## config.mk

```make
export PLATFORM = asap7
export DESIGN_NAME = dll_fc_init
export DESIGN_NICKNAME = d
export VERILOG_FILES = /design/src/rtl/dll_fc_init.sv
export SDC_FILE = /design/constraint.sdc
export NUM_CORES = 1
export LEC_CHECK = 0
export BUFFER_PORTS_ARGS = -buffer_cell BUFx2_ASAP7_75t_R
export CORE_MARGIN = 1
export CORE_UTILIZATION = 57
export CORNER = TC
export CTS_CLUSTER_DIAMETER = 8
export DETAILED_ROUTE_END_ITERATION = 10
export PLACE_DENSITY_LB_ADDON = 0.15
export REMOVE_ABC_BUFFERS = 1
export SYNTH_ARGS = -nofsm -noshare
export SYNTH_HDL_FRONTEND = slang
export SYNTH_SLANG_ARGS = --single-unit
```

## constraint.sdc

```tcl
# times in ps, capacitances in fF
create_clock -name sclk -period 510 [get_ports sclk]
set_input_delay 25.5 -clock sclk [delete_from_list [all_inputs] [get_ports sclk]]
set_output_delay 25.5 -clock sclk [all_outputs]
set_load 5 [all_outputs]
```

## src/rtl/dll_fc_init.sv

```systemverilog
// rtl/dll_fc_init.sv - Data Link Layer flow-control initialization engine.
// Sends InitFC1/InitFC2 sequences, records partner credit limits, drives init1_end/init2_end.
module dll_fc_init #(
  parameter logic [7:0]  ADV_P_H    = 8'd32,
  parameter logic [11:0] ADV_P_D    = 12'd256,
  parameter logic [7:0]  ADV_NP_H   = 8'd32,
  parameter logic [11:0] ADV_NP_D   = 12'd0,
  parameter logic [7:0]  ADV_CPL_H  = 8'd0,
  parameter logic [11:0] ADV_CPL_D  = 12'd0,
  parameter int          RESEND_GAP = 16
) (
  input  logic        sclk,
  input  logic        srst_n,
  input  logic [1:0]  dlcm_state_i,
  input  logic        rx_dllp_valid_i,
  input  logic [31:0] rx_dllp_i,
  input  logic        rx_tlp_i,
  output logic        tx_dllp_valid_o,
  output logic [31:0] tx_dllp_o,
  input  logic        tx_dllp_ready_i,
  output logic        init1_end_o,
  output logic        init2_end_o,
  output logic [7:0]  p_h_lim_o,
  output logic [7:0]  np_h_lim_o,
  output logic [7:0]  cpl_h_lim_o,
  output logic [11:0] p_d_lim_o,
  output logic [11:0] np_d_lim_o,
  output logic [11:0] cpl_d_lim_o
);

  localparam int GW = $clog2(RESEND_GAP + 1);

  typedef enum logic [1:0] {IDLE, FC1, FC2, DONE} state_t;

  state_t          state_q, state_d;
  logic [1:0]      idx_q, idx_d;
  logic [GW-1:0]   gap_q, gap_d;
  logic            seq_sent_q, seq_sent_d;
  logic            rx_p_q, rx_p_d, rx_np_q, rx_np_d, rx_cpl_q, rx_cpl_d;
  logic            fc2_seen_q, fc2_seen_d;
  logic            init1_q, init1_d, init2_q, init2_d;
  logic [7:0]      p_h_q, p_h_d, np_h_q, np_h_d, cpl_h_q, cpl_h_d;
  logic [11:0]     p_d_q, p_d_d, np_d_q, np_d_d, cpl_d_q, cpl_d_d;

  logic [7:0]      rx_type, rx_hdr, tx_type, tx_hdr;
  logic [11:0]     rx_data, tx_data;
  logic            tx_fire;
  logic            unused_bits;

  assign rx_type     = rx_dllp_i[31:24];
  assign rx_hdr      = rx_dllp_i[21:14];
  assign rx_data     = rx_dllp_i[11:0];
  assign unused_bits = ^{rx_dllp_i[23:22], rx_dllp_i[13:12]};

  assign tx_dllp_valid_o = ((state_q == FC1) || (state_q == FC2)) && (gap_q == '0);
  assign tx_fire         = tx_dllp_valid_o && tx_dllp_ready_i;

  // InitFC2 codes are the InitFC1 codes with bit 7 set.
  always_comb begin
    tx_type = {(state_q == FC2), 7'h40};
    tx_hdr  = ADV_P_H;
    tx_data = ADV_P_D;
    case (idx_q)
      2'd0:    begin tx_type[5:4] = 2'b00; tx_hdr = ADV_P_H;   tx_data = ADV_P_D;   end
      2'd1:    begin tx_type[5:4] = 2'b01; tx_hdr = ADV_NP_H;  tx_data = ADV_NP_D;  end
      default: begin tx_type[5:4] = 2'b10; tx_hdr = ADV_CPL_H; tx_data = ADV_CPL_D; end
    endcase
  end

  assign tx_dllp_o = tx_dllp_valid_o ? {tx_type, 2'b00, tx_hdr, 2'b00, tx_data} : 32'h0;

  always_comb begin
    state_d    = state_q;
    idx_d      = idx_q;
    gap_d      = gap_q;
    seq_sent_d = seq_sent_q;
    rx_p_d     = rx_p_q;
    rx_np_d    = rx_np_q;
    rx_cpl_d   = rx_cpl_q;
    fc2_seen_d = fc2_seen_q;
    p_h_d      = p_h_q;
    p_d_d      = p_d_q;
    np_h_d     = np_h_q;
    np_d_d     = np_d_q;
    cpl_h_d    = cpl_h_q;
    cpl_d_d    = cpl_d_q;

    case (state_q)
      IDLE:    if (dlcm_state_i == 2'd1) state_d = FC1;
      FC1:     if (dlcm_state_i == 2'd2) state_d = FC2;
      FC2:     if (dlcm_state_i == 2'd3) state_d = DONE;
      default: state_d = state_q;
    endcase

    if ((state_q == FC1) || (state_q == FC2)) begin
      if (gap_q != '0) gap_d = gap_q - 1'b1;
      if (tx_fire) begin
        if (idx_q == 2'd2) begin
          idx_d      = 2'd0;
          seq_sent_d = 1'b1;
          gap_d      = GW'(RESEND_GAP);
        end else begin
          idx_d = idx_q + 2'd1;
        end
      end
    end

    // Only the first InitFC of each type sets the limit; duplicates are ignored.
    if ((state_q == FC1) && rx_dllp_valid_i) begin
      case (rx_type)
        8'h40, 8'hC0: if (!rx_p_q) begin
          rx_p_d = 1'b1; p_h_d = rx_hdr; p_d_d = rx_data;
        end
        8'h50, 8'hD0: if (!rx_np_q) begin
          rx_np_d = 1'b1; np_h_d = rx_hdr; np_d_d = rx_data;
        end
        8'h60, 8'hE0: if (!rx_cpl_q) begin
          rx_cpl_d = 1'b1; cpl_h_d = rx_hdr; cpl_d_d = rx_data;
        end
        default: ;
      endcase
    end

    if (state_q == FC2) begin
      if (rx_tlp_i) fc2_seen_d = 1'b1;
      if (rx_dllp_valid_i) begin
        case (rx_type)
          8'hC0, 8'hD0, 8'hE0, 8'h80, 8'h90, 8'hA0: fc2_seen_d = 1'b1;
          default: ;
        endcase
      end
    end

    if ((state_q == FC1) && (state_d == FC2)) begin
      idx_d      = 2'd0;
      seq_sent_d = 1'b0;
      gap_d      = '0;
    end

    init1_d = (state_d == FC1) && (init1_q ||
              ((state_q == FC1) && rx_p_q && rx_np_q && rx_cpl_q && seq_sent_q));
    init2_d = (state_d == FC2) && (init2_q ||
              ((state_q == FC2) && fc2_seen_q && seq_sent_q));

    if (dlcm_state_i == 2'd0) begin
      state_d    = IDLE;
      idx_d      = 2'd0;
      gap_d      = '0;
      seq_sent_d = 1'b0;
      rx_p_d     = 1'b0;
      rx_np_d    = 1'b0;
      rx_cpl_d   = 1'b0;
      fc2_seen_d = 1'b0;
      init1_d    = 1'b0;
      init2_d    = 1'b0;
      p_h_d      = '0;
      p_d_d      = '0;
      np_h_d     = '0;
      np_d_d     = '0;
      cpl_h_d    = '0;
      cpl_d_d    = '0;
    end
  end

  always_ff @(posedge sclk or negedge srst_n) begin
    if (!srst_n) begin
      state_q    <= IDLE;
      idx_q      <= 2'd0;
      gap_q      <= '0;
      seq_sent_q <= 1'b0;
      rx_p_q     <= 1'b0;
      rx_np_q    <= 1'b0;
      rx_cpl_q   <= 1'b0;
      fc2_seen_q <= 1'b0;
      init1_q    <= 1'b0;
      init2_q    <= 1'b0;
      p_h_q      <= '0;
      p_d_q      <= '0;
      np_h_q     <= '0;
      np_d_q     <= '0;
      cpl_h_q    <= '0;
      cpl_d_q    <= '0;
    end else begin
      state_q    <= state_d;
      idx_q      <= idx_d;
      gap_q      <= gap_d;
      seq_sent_q <= seq_sent_d;
      rx_p_q     <= rx_p_d;
      rx_np_q    <= rx_np_d;
      rx_cpl_q   <= rx_cpl_d;
      fc2_seen_q <= fc2_seen_d;
      init1_q    <= init1_d;
      init2_q    <= init2_d;
      p_h_q      <= p_h_d;
      p_d_q      <= p_d_d;
      np_h_q     <= np_h_d;
      np_d_q     <= np_d_d;
      cpl_h_q    <= cpl_h_d;
      cpl_d_q    <= cpl_d_d;
    end
  end

  assign init1_end_o = init1_q;
  assign init2_end_o = init2_q;
  assign p_h_lim_o   = p_h_q;
  assign p_d_lim_o   = p_d_q;
  assign np_h_lim_o  = np_h_q;
  assign np_d_lim_o  = np_d_q;
  assign cpl_h_lim_o = cpl_h_q;
  assign cpl_d_lim_o = cpl_d_q;

endmodule

```

# After elaboration in Yosys (flattened, before gate mapping)
# Cells that the tools add are included.
# totals
reg_bits	76
in_bits	39
output_inout_bits	95
wordCells	145
# op_classes
n_addsub	2
n_eq_ne	21
muxes	65
n_reduce_logical	41
# ops
operator	n
$mux W12	12
$mux W8	12
$eq A8 B8 Y1 const B	6
$mux W32	1
$mux W5	6
$eq A8 B7 Y1 const B	3
$mux W1	21
$mux W2	9
$logic_and A1 B1 Y1	12
$reduce_and A3 Y1	4
$eq A2 B2 Y1 const B	5
$reduce_bool A2 Y1	5
$mux W9	1
$reduce_bool A3 Y1	3
$eq A2 B1 Y1 const B	4
$reduce_and A2 Y1	4
$reduce_or A2 Y1	4
$logic_not A2 Y1	3
$mux W6	1
$ne A2 B1 Y1 const B	3
$pmux W2 S3	1
$reduce_or A6 Y1	1
$logic_not A5 Y1	1
$reduce_bool A5 Y1	1
4 further kinds	6

# Logic depth before layout (Yosys ltp)
# Gate-level depths: netlist of the first run.
# depth
ltp_word	8
mapped_depth	6
ltp_nobuf	4

# Least setup slack after synthesis of the first run
# Ideal clock, no wire load.
# synth_path
path_kind	register -> register
from	register state_q[1]
to	register cpl_d_q[0], in the netlist cpl_d_lim_o[0]
setup_ps	19.2
arrival_time_ps	235.3
t_required_ps	490.8
slack_ps	255.5
path_stages_with_launch	7
n_path_buf	2
cell_sequence	DFFASRHQNx1 INVx1 OR4x1 BUFx6f NOR2x1 BUFx2 AO21x1
# synth_via
elab_chain_cells	4
# synth_lines
item	line	source
start: declaration	35	state_t state_q, state_d;
start signal: assignment	184	state_q <= state_d;
$eq A2 B1 Y1	109	if ((state_q == FC1) && rx_dllp_valid_i) begin
$logic_and A1 B1 Y1	109	
$reduce_bool A2 Y1 (no source line)	--	
$reduce_and A3 Y1 (no source line)	--	
end signal: assignment	199	cpl_d_q <= cpl_d_d;
end: declaration	43	logic [11:0] p_d_q, p_d_d, np_d_q, np_d_d, cpl_d_q, cpl_d_d;
# Every way passes these cells.
# A chain may end at the register's enable or synchronous reset.

# Worst setup path after layout of the first run
# layout_path
from	register state_q[1]
to	register cpl_h_q[6], in the netlist cpl_h_lim_o[6]
# layout_via
elab_chain_cells	4
# layout_lines
item	line	source
$eq A2 B1 Y1	109	
$logic_and A1 B1 Y1	109	
$reduce_bool A2 Y1 (no source line)	--	
$reduce_and A3 Y1 (no source line)	--	
end signal: assignment	198	cpl_h_q <= cpl_h_d;
end: declaration	42	logic [7:0] p_h_q, p_h_d, np_h_q, np_h_d, cpl_h_q, cpl_h_d;
# Every way passes these cells.

==> insert_results.sql, run 1 <==
INSERT INTO impl_metrics (metric_group, metric, value, unit) VALUES
('yosys', 'synth_top_area_cell', 'DFFASRHQNx1', ''),
('yosys', 'netlist_top_cells_area', 'DFFASRHQNx1, OA211x2, AO21x1', ''),
('yosys', 'synth.lib_cells_used.distinct', '27', ''),
('sta', 'clock-skew-final', '6.17', 'ps'),
('sta', 'slew_headroom', '17.9', '%'),
('critical_path', 'path_class', 'register to register', ''),
('critical_path', 'reg2reg_depth', '5', ''),
('floorplan', 'core-area', '101', 'sq um'),
('yosys', 'ys_warn_count', '1', ''),
('sta', 'finalMaxSlewViolations', '0', ''),
('sta', 'tns', '0', 'ps'),
('routing', 'avgViaCountPerCell', '6.71', ''),
('floorplan', 'floorplan.die.width', '12.1', 'um'),
('clock_network', 'ctsHtreeMaxLevel', '3', ''),
('sta', 'worst_slew_pin_slew', '263', 'ps'),
('critical_path', 'timing.critical_path.fanout_max', '27', ''),
('clock_network', 'cts_buffers', '9', ''),
('clock_network', 'cts.path.max_buffers', '2', ''),
('yosys', 'synthesized_instance_count', '430', ''),
('yosys', 'synth.avg_cell_area', '0.136', 'sq um'),
('clock_network', 'cts_tree', 'built', ''),
('grt', 'grt_pass1_vias', '4453', ''),
('routing', 'avgRoutedWirePerCell', '1.82', 'um'),
('grt', 'first_pass_grt_wire_length', '2060', 'um'),
('final_layout', 'fin_nets', '658', ''),
('routing', 'drt_pre_antenna_iters', '4', ''),
('floorplan', 'std_cell_rows', '37', ''),
('final_layout', 'antenna-diode-count', '0', ''),
('hold_path', 'hp-class', 'primary input to async pin', ''),
('grt', 'grt_start_max_net_pins', '81', ''),
('routing', 'first_iter_violations', '190', ''),
('placed_design', 'port_buffers', '103', ''),
('final_layout', 'syn2layout_area_growth', '22.5', '%'),
('clock_network', 'worstSkewPairLatency', '64', 'ps'),
('routing', 'dr_total_vias', '4685', ''),
('floorplan', 'floorplan.die.height', '12.1', 'um'),
('placed_design', 'detailedPlacementHpwl', '844', 'um'),
('clock_network', 'cts_root_buffer', 'BUFx2', ''),
('clock_network', 'clkTransAtPathRegs', '35', 'ps'),
('floorplan', 'top_level_ports', '134', ''),
('floorplan', 'effective_utilization_at_floorplan', '58.1', '%'),
('critical_path', 'worst_setup_path_end_kind', 'register', ''),
('critical_path', 'setup.worst_path.start_class', 'register', ''),
('critical_path', 'cp_data_required_time', '556', 'ps'),
('final_layout', 'fillerInstances', '585', ''),
('floorplan', 'die_footprint', '147', 'sq um'),
('power', 'peakVddDrop', '2.16', 'mV'),
('power', 'total_power', '319', 'uW'),
('yosys', 'synth.ff_latch_count', '76', ''),
('sta', 'finalWorstPathRequiredPeriod', '354', 'ps'),
('sta', 'max_clock_freq', '2830', 'MHz'),
('final_layout', 'layout_cell_share_with_drive_strength_beyond_1', '41.0', '%'),
('run', 'drv_cap', '0', ''),
('placed_design', 'global_placer_s_final_weighted_congestion', '0.530', ''),
('routing', 'detail_route.wirelength', '1270', 'um'),
('sta', 'fin_crit_sh', '69.4', '%'),
('yosys', 'synth_sequential_area_ratio', '49.2', '%'),
('grt', 'globalRoute.totalOverflow', '0', ''),
('yosys', 'netlist.area_leader.share', '49.2', '%'),
('clock_network', 'postCtsSetupRepairBufs', '0', ''),
('outcome', 'run_status', 'finished, final reports clean', ''),
('sta', 'rsz0062_at_grt', 'no', ''),
('yosys', 'synth_area', '58.6', 'sq um'),
('sta', 'final-setup-viol-count', '0', ''),
('clock_network', 'clk_sinks', '76', ''),
('grt', 'grt.total_usage', '10.6', '%'),
('routing', 'antenna_left', '0', ''),
('power', 'power_leakage', '55.5', 'nW'),
('critical_path', 'critical_path_arrival', '400', 'ps'),
('power', 'power_dens_cells', '4440', 'nW/um^2'),
('routing', 'route.detailed.drc', '0', ''),
('sta', 'hold_viol', '0', '');
==> worst max-delay path, stage by stage (launching register included) <==
cell	delay, ps
DFFASRHQNx1	85
INVx1	32
OR4x1	50
BUFx3	43
NOR2x1	84
AO21x1	39
==> path summary, 6_finish.rpt <==
kind / slack [ps] / from / to
min in group sclk: 5 / rx_dllp_i[29] / rx_np_q
setup reg to reg: 156 / state_q[1] / cpl_h_lim_o[6]
hold reg to reg: 58 / fc2_seen_q / fc2_seen_q
setup / recovery: 156 / state_q[1] / cpl_h_lim_o[6]
hold / removal: 5 / srst_n / np_h_lim_o[2]
max in group asynchronous: 365 / srst_n / np_d_lim_o[11]
==> final cells by class <==
| type | instances | area [sq um] | share of cell area, % |
|---|---|---|---|
| Tap cell | 74 | 2.16 | 3.01 |
| Tie cell | 102 | 4.46 | 6.22 |
| Timing Repair Buffer | 135 | 9.89 | 13.8 |
| Inverter | 80 | 3.50 | 4.88 |
| Multi-Input combinational cell | 215 | 21.7 | 30.2 |
| Clock buffer | 15 | 1.22 | 1.71 |
| Clock inverter | 1 | 0.0729 | 0.102 |
| Sequential cell | 76 | 28.8 | 40.1 |
==> synth_stat cells <==
cell and count:
XOR2x2 1, TIELOx1 1, BUFx2 52, AO22x1 1
INVx1 80, NOR2x1 6, AO221x1 2, DFFASRHQNx1 76
AND4x1 3, OR3x1 8, OR4x1 3, OAI22x1 1
OA211x2 63, AOI21x1 4, OA222x2 1, OR5x1 2
AND3x1 4, AND5x1 1, OA21x2 8, BUFx6f 5
OR2x2 2, XNOR2x2 2, AND2x2 28, AO21x1 65
NAND2x1 7, AO32x1 3, TIEHIx1 1
==> logic make-up (layout without fill, tap and decap cells) <==
logic type	Yosys count	count (layout)	synth area share (%)
XOR/XNOR	3	3	0.821
AO/OA/AOI/OAI	148	148	26.3
AND/OR/NAND/NOR	64	64	9.86
flip-flops	76	76	49.2
buffers and inverters	137	231	13.7
other	2	102	0.149
==> through the flow <==
step | std cells | hold slack (ps) | instance area [sq um] | util [%] | worst slack (ps)
3_5_place_dp | 653 | 59.3 | 68.4 | 67.8 | 164
5_1_grt | 698 | 1.19 | 71.8 | 71.2 | 142
2_1_floorplan | 473 | 4.34 | 58.4 | - | 82.0
4_1_cts | 698 | 2.82 | 71.8 | 71.2 | 161
6_report | 698 | 5.26 | 71.8 | 71.2 | 156
3_3_place_gp | 653 | 57.5 | 68.4 | 67.8 | 169
==> metal layers <==
layer  wire, um  global-route usage, %
M2          431                   24.0
M3          614                   20.7
M4          165                   3.55
M6            0                      0
M7            0                      0
M5           57                   4.22
==> registers in the layout, indices dropped and copies added (netlist names), 2 cells and up <==
name and flops:
cpl_d_lim_o 12, np_d_lim_o 12, p_d_lim_o 12, cpl_h_lim_o 8, np_h_lim_o 8, p_h_lim_o 8, gap_q 5, idx_q 2
state_q 2
==> repair_timing <==
action | in CTS | in global routing
resized for setup | 0 | 0
hold endpoints to repair | 94 | 0
hold buffers | 29 | 0
==> cell usage in the layout, fill, tap and decap left out <==
master,Yosys,routed
BUFx2,52,146
INVx1,80,80
DFFASRHQNx1,76,76
TIEHIx1,1,76
AO21x1,65,65
OA211x2,63,63
AND2x2,28,28
TIELOx1,1,26
OA21x2,8,8
OR3x1,8,8
NAND2x1,7,7
NOR2x1,6,6
AND3x1,4,4
AOI21x1,4,4
OR4x1,3,3
AND4x1,3,3
AO32x1,3,3
BUFx3,0,3
XNOR2x2,2,2
OR5x1,2,2
OR2x2,2,2
AO221x1,2,2
XOR2x2,1,1
AND5x1,1,1
OAI22x1,1,1
OA222x2,1,1
AO22x1,1,1
BUFx10,0,1
INVx3,0,1
==> where the power goes <==
part / internal [mW] / switching (mW)
combinational: 0.0432 / 0.0633
clock: 0.0361 / 0.0576
sequential: 0.110 / 0.00902
No activity file was read; power rests on OpenSTA's default activity.
==> inputs of run 2 (changes only) <==
--- a/config.mk
+++ b/config.mk
@@ -7,7 +7,7 @@
 export LEC_CHECK = 0
 export BUFFER_PORTS_ARGS = -buffer_cell BUFx2_ASAP7_75t_R
 export CORE_MARGIN = 1
-export CORE_UTILIZATION = 57
+export CORE_UTILIZATION = 53
 export CORNER = TC
 export CTS_CLUSTER_DIAMETER = 8
 export DETAILED_ROUTE_END_ITERATION = 10
==> constraint.sdc (replaced) <==
# times in ps, capacitances in fF
create_clock -name sclk -period 360 [get_ports sclk]
set_input_delay 18 -clock sclk [delete_from_list [all_inputs] [get_ports sclk]]
set_output_delay 18 -clock sclk [all_outputs]
set_load 5 [all_outputs]
==> insert_results.sql, run 2 (synthesis results as in run 1) <==
INSERT INTO impl_metrics (metric_group, metric, value, unit) VALUES
('outcome', 'run_status', 'finished, final reports clean', ''),
('clock_network', 'worstSkewPairLatency', '64', 'ps'),
('grt', 'first_pass_grt_wire_length', '2100', 'um'),
('power', 'power_leakage', '59.2', 'nW'),
('placed_design', 'detailedPlacementHpwl', '874', 'um'),
('final_layout', 'fin_nets', '685', ''),
('hold_path', 'hp-class', 'primary input to register', ''),
('grt', 'globalRoutem2Util', '24.6', '%'),
('routing', 'avgViaCountPerCell', '6.55', ''),
('critical_path', 'critical_path_arrival', '295', 'ps'),
('final_layout', 'mostFrequentLayoutCell', 'BUFx2', ''),
('grt', 'globalRoute.totalOverflow', '0', ''),
('final_layout', 'multi_input_area', '21.7', 'sq um'),
('clock_network', 'post_cts.resized_instances', '0', ''),
('routing', 'drt_pre_antenna_iters', '4', ''),
('floorplan', 'top_level_ports', '134', ''),
('final_layout', 'antenna-diode-count', '0', ''),
('grt', 'grt_use_m3', '20.1', '%'),
('sta', 'slew_headroom', '63.1', '%'),
('clock_network', 'ctsHtreeMaxLevel', '3', ''),
('placed_design', 'global_placer_s_final_weighted_congestion', '0.557', ''),
('sta', 'hold_viol', '0', ''),
('sta', 'final-setup-viol-count', '0', ''),
('routing', 'first_iter_violations', '185', ''),
('clock_network', 'clkTransAtPathRegs', '36', 'ps'),
('floorplan', 'floorplan.die.width', '12.5', 'um'),
('grt', 'global_route.peak_usage_layer', 'M2', ''),
('floorplan', 'die_footprint', '157', 'sq um'),
('clock_network', 'cts_tree', 'built', ''),
('run', 'drv_cap', '0', ''),
('power', 'power_dens_cells', '6260', 'nW/um^2'),
('grt', 'grt.total_usage', '10.5', '%'),
('final_layout', 'final_cell_area', '74.3', 'sq um'),
('critical_path', 'worstPathCellList', 'XOR2x2 -> AND3x1 -> AND2x2 -> BUFx2', ''),
('floorplan', 'effective_utilization_at_floorplan', '54.5', '%'),
('sta', 'finalMaxSlewViolations', '0', ''),
('sta', 'worst_slew_pin_slew', '118', 'ps'),
('final_layout', 'layout_common_cells', 'BUFx2, INVx1, DFFASRHQNx1, TIEHIx1, AO21x1', ''),
('clock_network', 'postCtsSetupRepairBufs', '0', ''),
('placed_design', 'place_inst', '663', ''),
('final_layout', 'finish.cell_count_without_fillers', '724', ''),
('clock_network', 'cts.path.max_buffers', '2', ''),
('sta', 'hold_slack', '5.56', 'ps'),
('final_layout', 'utilization', '69.1', '%'),
('floorplan', 'floorplan.die.height', '12.5', 'um'),
('clock_network', 'cts_buffers', '9', ''),
('grt', 'use_m4', '3.88', '%'),
('sta', 'max_clock_freq', '3190', 'MHz'),
('critical_path', 'setup.worst_path.start_class', 'register', ''),
('critical_path', 'worst_path_max_delay_cell', 'DFFASRHQNx1', ''),
('critical_path', 'timing.critical_path.fanout_max', '7', ''),
('routing', 'dr_total_vias', '4741', ''),
('grt', 'grt_pass1_vias', '4360', ''),
('final_layout', 'fillerInstances', '578', ''),
('floorplan', 'core-area', '107', 'sq um'),
('sta', 'fin_crit_sh', '87.0', '%'),
('routing', 'antenna_left', '0', ''),
('placed_design', 'dp_slack', '66.3', 'ps'),
('critical_path', 'path_class', 'register to primary output', ''),
('critical_path', 'max_stage_delay', '89', 'ps'),
('clock_network', 'clk_sinks', '76', ''),
('sta', 'final_critical_path_setup_slack', '46.7', 'ps'),
('sta', 'rsz0062_at_grt', 'no', ''),
('clock_network', 'cts_root_buffer', 'BUFx2', ''),
('placed_design', 'dpl-instance-area', '69.5', 'sq um'),
('clock_network', 'postCtsHoldBufs', '39', ''),
('final_layout', 'ff_latch_area', '28.8', 'sq um'),
('floorplan', 'std_cell_rows', '38', ''),
('placed_design', 'port_buffers', '103', ''),
('routing', 'route.detailed.drc', '0', ''),
('final_layout', 'syn2layout_area_growth', '26.8', '%'),
('routing', 'avgRoutedWirePerCell', '1.85', 'um'),
('final_layout', 'layout_cell_share_with_drive_strength_beyond_1', '43.2', '%'),
('critical_path', 'cp_data_required_time', '342', 'ps'),
('routing', 'detail_route.wirelength', '1340', 'um'),
('sta', 'finalWorstPathRequiredPeriod', '313', 'ps'),
('critical_path', 'worst_setup_path_end_kind', 'primary output', ''),
('power', 'peakVddDrop', '3.98', 'mV'),
('sta', 'clock-skew-final', '6.07', 'ps'),
('grt', 'grt_start_max_net_pins', '64', '');
-- run 2: changes by cell type in the layout (fill, tap and decap cells not counted) --
cell and delta:
INVx3 -1, BUFx8 +2, BUFx3 +2, BUFx2 +14, BUFx6f +6, INVx4 +1
-- run 2: critical path, delay by kind of cell, from the launching register on --
kind                   cells  cell delay (ps)
buffers and inverters      1               27
XOR/XNOR                   1               54
flip-flops                 1               89
AND/OR/NAND/NOR            2               61
-- run 2: worst paths after layout --
path | startpoint | end | slack (ps) | cells after the start
max reg2reg | state_q[1] | rx_np_q | 50 | 6
min in group asynchronous | srst_n | p_h_lim_o[6] | 9 | 5
max in group asynchronous | srst_n | idx_q[1] | 258 | 6
min | rx_dllp_i[4] | np_d_lim_o[4] | 6 | 4
max | state_q[1] | tx_dllp_o[8] | 47 | 4
min reg2reg | fc2_seen_q | fc2_seen_q | 55 | 1
-- run 2: final cells by class --
class / instances / area share, %
flip-flops and latches: 76 / 38.8
multi-input cells: 215 / 29.2
repair buffers: 162 / 16.6
tie cells: 102 / 6.01
inverters: 80 / 4.71
well taps: 76 / 2.98
clock buffers: 12 / 1.63
clock inverters: 1 / 0.118
-- run 2: through the flow --
stage / power (mW) / TNS (ps)
6_report: 0.465 / 0
5_1_grt: 0.482 / 0
4_1_cts: 0.462 / 0
3_5_place_dp: 0.320 / 0
3_3_place_gp: 0.318 / 0
2_1_floorplan: 0.284 / -3970
-- run 2: power by group --
group / total (mW) / switching, mW / internal, mW
clock: 0.140 / 0.0834 / 0.0566
combinational: 0.159 / 0.0928 / 0.0657
sequential: 0.166 / 0.0114 / 0.155
-- run 2: layer usage --
layer | wire [um] | part of all wire, %
M2 | 443 | 33
M3 | 630 | 47
M4 | 203 | 15
M5 | 59 | 4.4
M6 | 0 | 0
M7 | 0 | 0
==> inputs of run 3 (changes only) <==
--- a/config.mk
+++ b/config.mk
@@ -6,7 +6,7 @@
 export NUM_CORES = 1
 export LEC_CHECK = 0
 export BUFFER_PORTS_ARGS = -buffer_cell BUFx2_ASAP7_75t_R
-export CORE_MARGIN = 1
+export CORE_MARGIN = 3
 export CORE_UTILIZATION = 53
 export CORNER = TC
 export CTS_CLUSTER_DIAMETER = 8
==> insert_results.sql, run 3 (synthesis results as in run 1) <==
INSERT INTO impl_metrics (metric_group, metric, value, unit) VALUES
('sta', 'fin_crit_sh', '95.0', '%'),
('final_layout', 'mostFrequentLayoutCell', 'BUFx2', ''),
('floorplan', 'floorplan.die.height', '16.5', 'um'),
('routing', 'avgRoutedWirePerCell', '2.16', 'um'),
('floorplan', 'core-area', '107', 'sq um'),
('clock_network', 'worstSkewPairLatency', '66', 'ps'),
('final_layout', 'antenna-diode-count', '0', ''),
('floorplan', 'floorplan.die.width', '16.5', 'um'),
('sta', 'worst_slew_pin_slew', '121', 'ps'),
('routing', 'drt_pre_antenna_iters', '2', ''),
('final_layout', 'utilization', '69.8', '%'),
('floorplan', 'std_cell_rows', '38', ''),
('power', 'power_dens_cells', '6480', 'nW/um^2'),
('power', 'peakVddDrop', '4.12', 'mV'),
('clock_network', 'cts_buffers', '9', ''),
('outcome', 'run_status', 'finished, final reports clean', ''),
('clock_network', 'clkTransAtPathRegs', '37', 'ps'),
('sta', 'final-setup-viol-count', '0', ''),
('clock_network', 'postCtsSetupRepairBufs', '0', ''),
('sta', 'clock-skew-final', '6.48', 'ps'),
('sta', 'slew_headroom', '62.2', '%'),
('routing', 'detail_route.wirelength', '1580', 'um'),
('critical_path', 'path_class', 'register to register', ''),
('clock_network', 'cts_root_buffer', 'BUFx2', ''),
('final_layout', 'layout_common_cells', 'BUFx2, INVx1, DFFASRHQNx1, TIEHIx1, AO21x1', ''),
('final_layout', 'finish.cell_count_without_fillers', '734', ''),
('critical_path', 'cp_data_required_time', '414', 'ps'),
('critical_path', 'setup.worst_path.end', 'rx_p_q', ''),
('placed_design', 'dp_slack', '48.3', 'ps'),
('run', 'drv_cap', '0', ''),
('sta', 'hold_viol', '0', ''),
('floorplan', 'die_footprint', '273', 'sq um'),
('routing', 'route.detailed.drc', '0', ''),
('floorplan', 'top_level_ports', '134', ''),
('clock_network', 'clk_sinks', '76', ''),
('sta', 'rsz0062_at_grt', 'no', ''),
('critical_path', 'timing.critical_path.fanout_max', '26', ''),
('placed_design', 'global_placer_s_final_weighted_congestion', '0.550', ''),
('critical_path', 'flop2flop_setup_slack', '18', 'ps'),
('final_layout', 'layout_cell_share_with_drive_strength_beyond_1', '44.1', '%'),
('sta', 'max_clock_freq', '2930', 'MHz'),
('final_layout', 'syn2layout_area_growth', '28.0', '%'),
('placed_design', 'detailedPlacementHpwl', '1150', 'um'),
('critical_path', 'worst_setup_path_end_kind', 'register', ''),
('power', 'total_power', '486', 'uW'),
('routing', 'avgViaCountPerCell', '6.49', ''),
('placed_design', 'port_buffers', '103', ''),
('routing', 'antenna_left', '0', ''),
('routing', 'dr_total_vias', '4765', ''),
('routing', 'first_iter_violations', '146', ''),
('clock_network', 'cts.path.max_buffers', '2', ''),
('critical_path', 'critical_path_arrival', '396', 'ps'),
('sta', 'finalWorstPathRequiredPeriod', '342', 'ps'),
('clock_network', 'cts_tree', 'built', ''),
('grt', 'grt.total_usage', '6.82', '%'),
('critical_path', 'cp-startpoint', 'state_q[1]', ''),
('hold_path', 'hp-class', 'primary input to register', ''),
('critical_path', 'setup.worst_path.start_class', 'register', ''),
('critical_path', 'worst_r2r_startpoint', 'state_q[1]', ''),
('sta', 'final_critical_path_setup_slack', '18.1', 'ps'),
('critical_path', 'reg2reg_depth', '7', ''),
('floorplan', 'effective_utilization_at_floorplan', '54.5', '%'),
('grt', 'globalRoute.totalOverflow', '0', ''),
('clock_network', 'ctsHtreeMaxLevel', '3', ''),
('sta', 'finalMaxSlewViolations', '0', ''),
('grt', 'grt_start_max_net_pins', '49', ''),
('grt', 'grt_pass1_vias', '4236', ''),
('final_layout', 'fin_nets', '692', ''),
('critical_path', 'worst_r2r_endpoint', 'rx_p_q', ''),
('power', 'power_leakage', '59.8', 'nW'),
('grt', 'first_pass_grt_wire_length', '2350', 'um'),
('placed_design', 'place_inst', '663', '');
==> run 3: layer usage <==
metal  track usage [%]  wire length [um]  share of wire [%]  vias up
M1                   -                 -                  -     1757
M2                14.0               503                 32     2562
M3                12.3               701                 44      372
M4                5.03               294                 19       74
M5                2.29                84                5.3        0
M6                   0                 0                  0        0
M7                   0                 0                  0        -
==> run 3: power breakdown <==
part           internal (mW)  switching [mW]
Combinational         0.0664          0.0937
Clock                 0.0718          0.0879
Sequential             0.155          0.0113
Total                  0.293           0.193
==> run 3: critical path, stage by stage, from the launching register on <==
cell	delay, ps
DFFASRHQNx1	86
INVx1	31
OR4x1	69
BUFx3	51
OR3x1	36
BUFx2	20
AOI21x1	11
BUFx2	22
==> run 3: timing repair <==
action / 4_1_cts / 5_1_grt
resized for setup: 0 / 0
hold buffers: 41 / 14
endpoints found under the hold margin: 111 / 31
==> run 3: stage by stage <==
step	TNS, ps	cell area (sq um)	hold WS [ps]
after floorplan	-3970	58.4	-3.16
after global placement	0	69.4	54.7
after detailed placement	0	69.4	56.3
after CTS	0	74.0	0.0585
after global routing	0	75.0	0.165
final	0	75.0	3.12
==> run 3: area by class of cell <==
type	count	area [sq um]
tap	76	2.22
multi-input combinational	215	21.7
clock buffer	14	1.49
clock inverter	2	0.160
timing repair buffer	169	12.7
sequential	76	28.8
fill	596	32.5
inverter	80	3.50
tie	102	4.46
==> run 3: worst min-delay path by stage <==
stage / cells after the start / from / endpoint
2_1_floorplan: 0 / srst_n / cpl_d_lim_o[0]
3_3_place_gp: 3 / rx_dllp_i[29] / rx_p_q
3_5_place_dp: 3 / rx_dllp_i[29] / rx_p_q
4_1_cts: 4 / rx_dllp_i[11] / np_d_lim_o[11]
5_1_grt: 4 / rx_dllp_i[4] / np_d_lim_o[4]
6_report: 4 / rx_dllp_i[21] / np_h_lim_o[7]
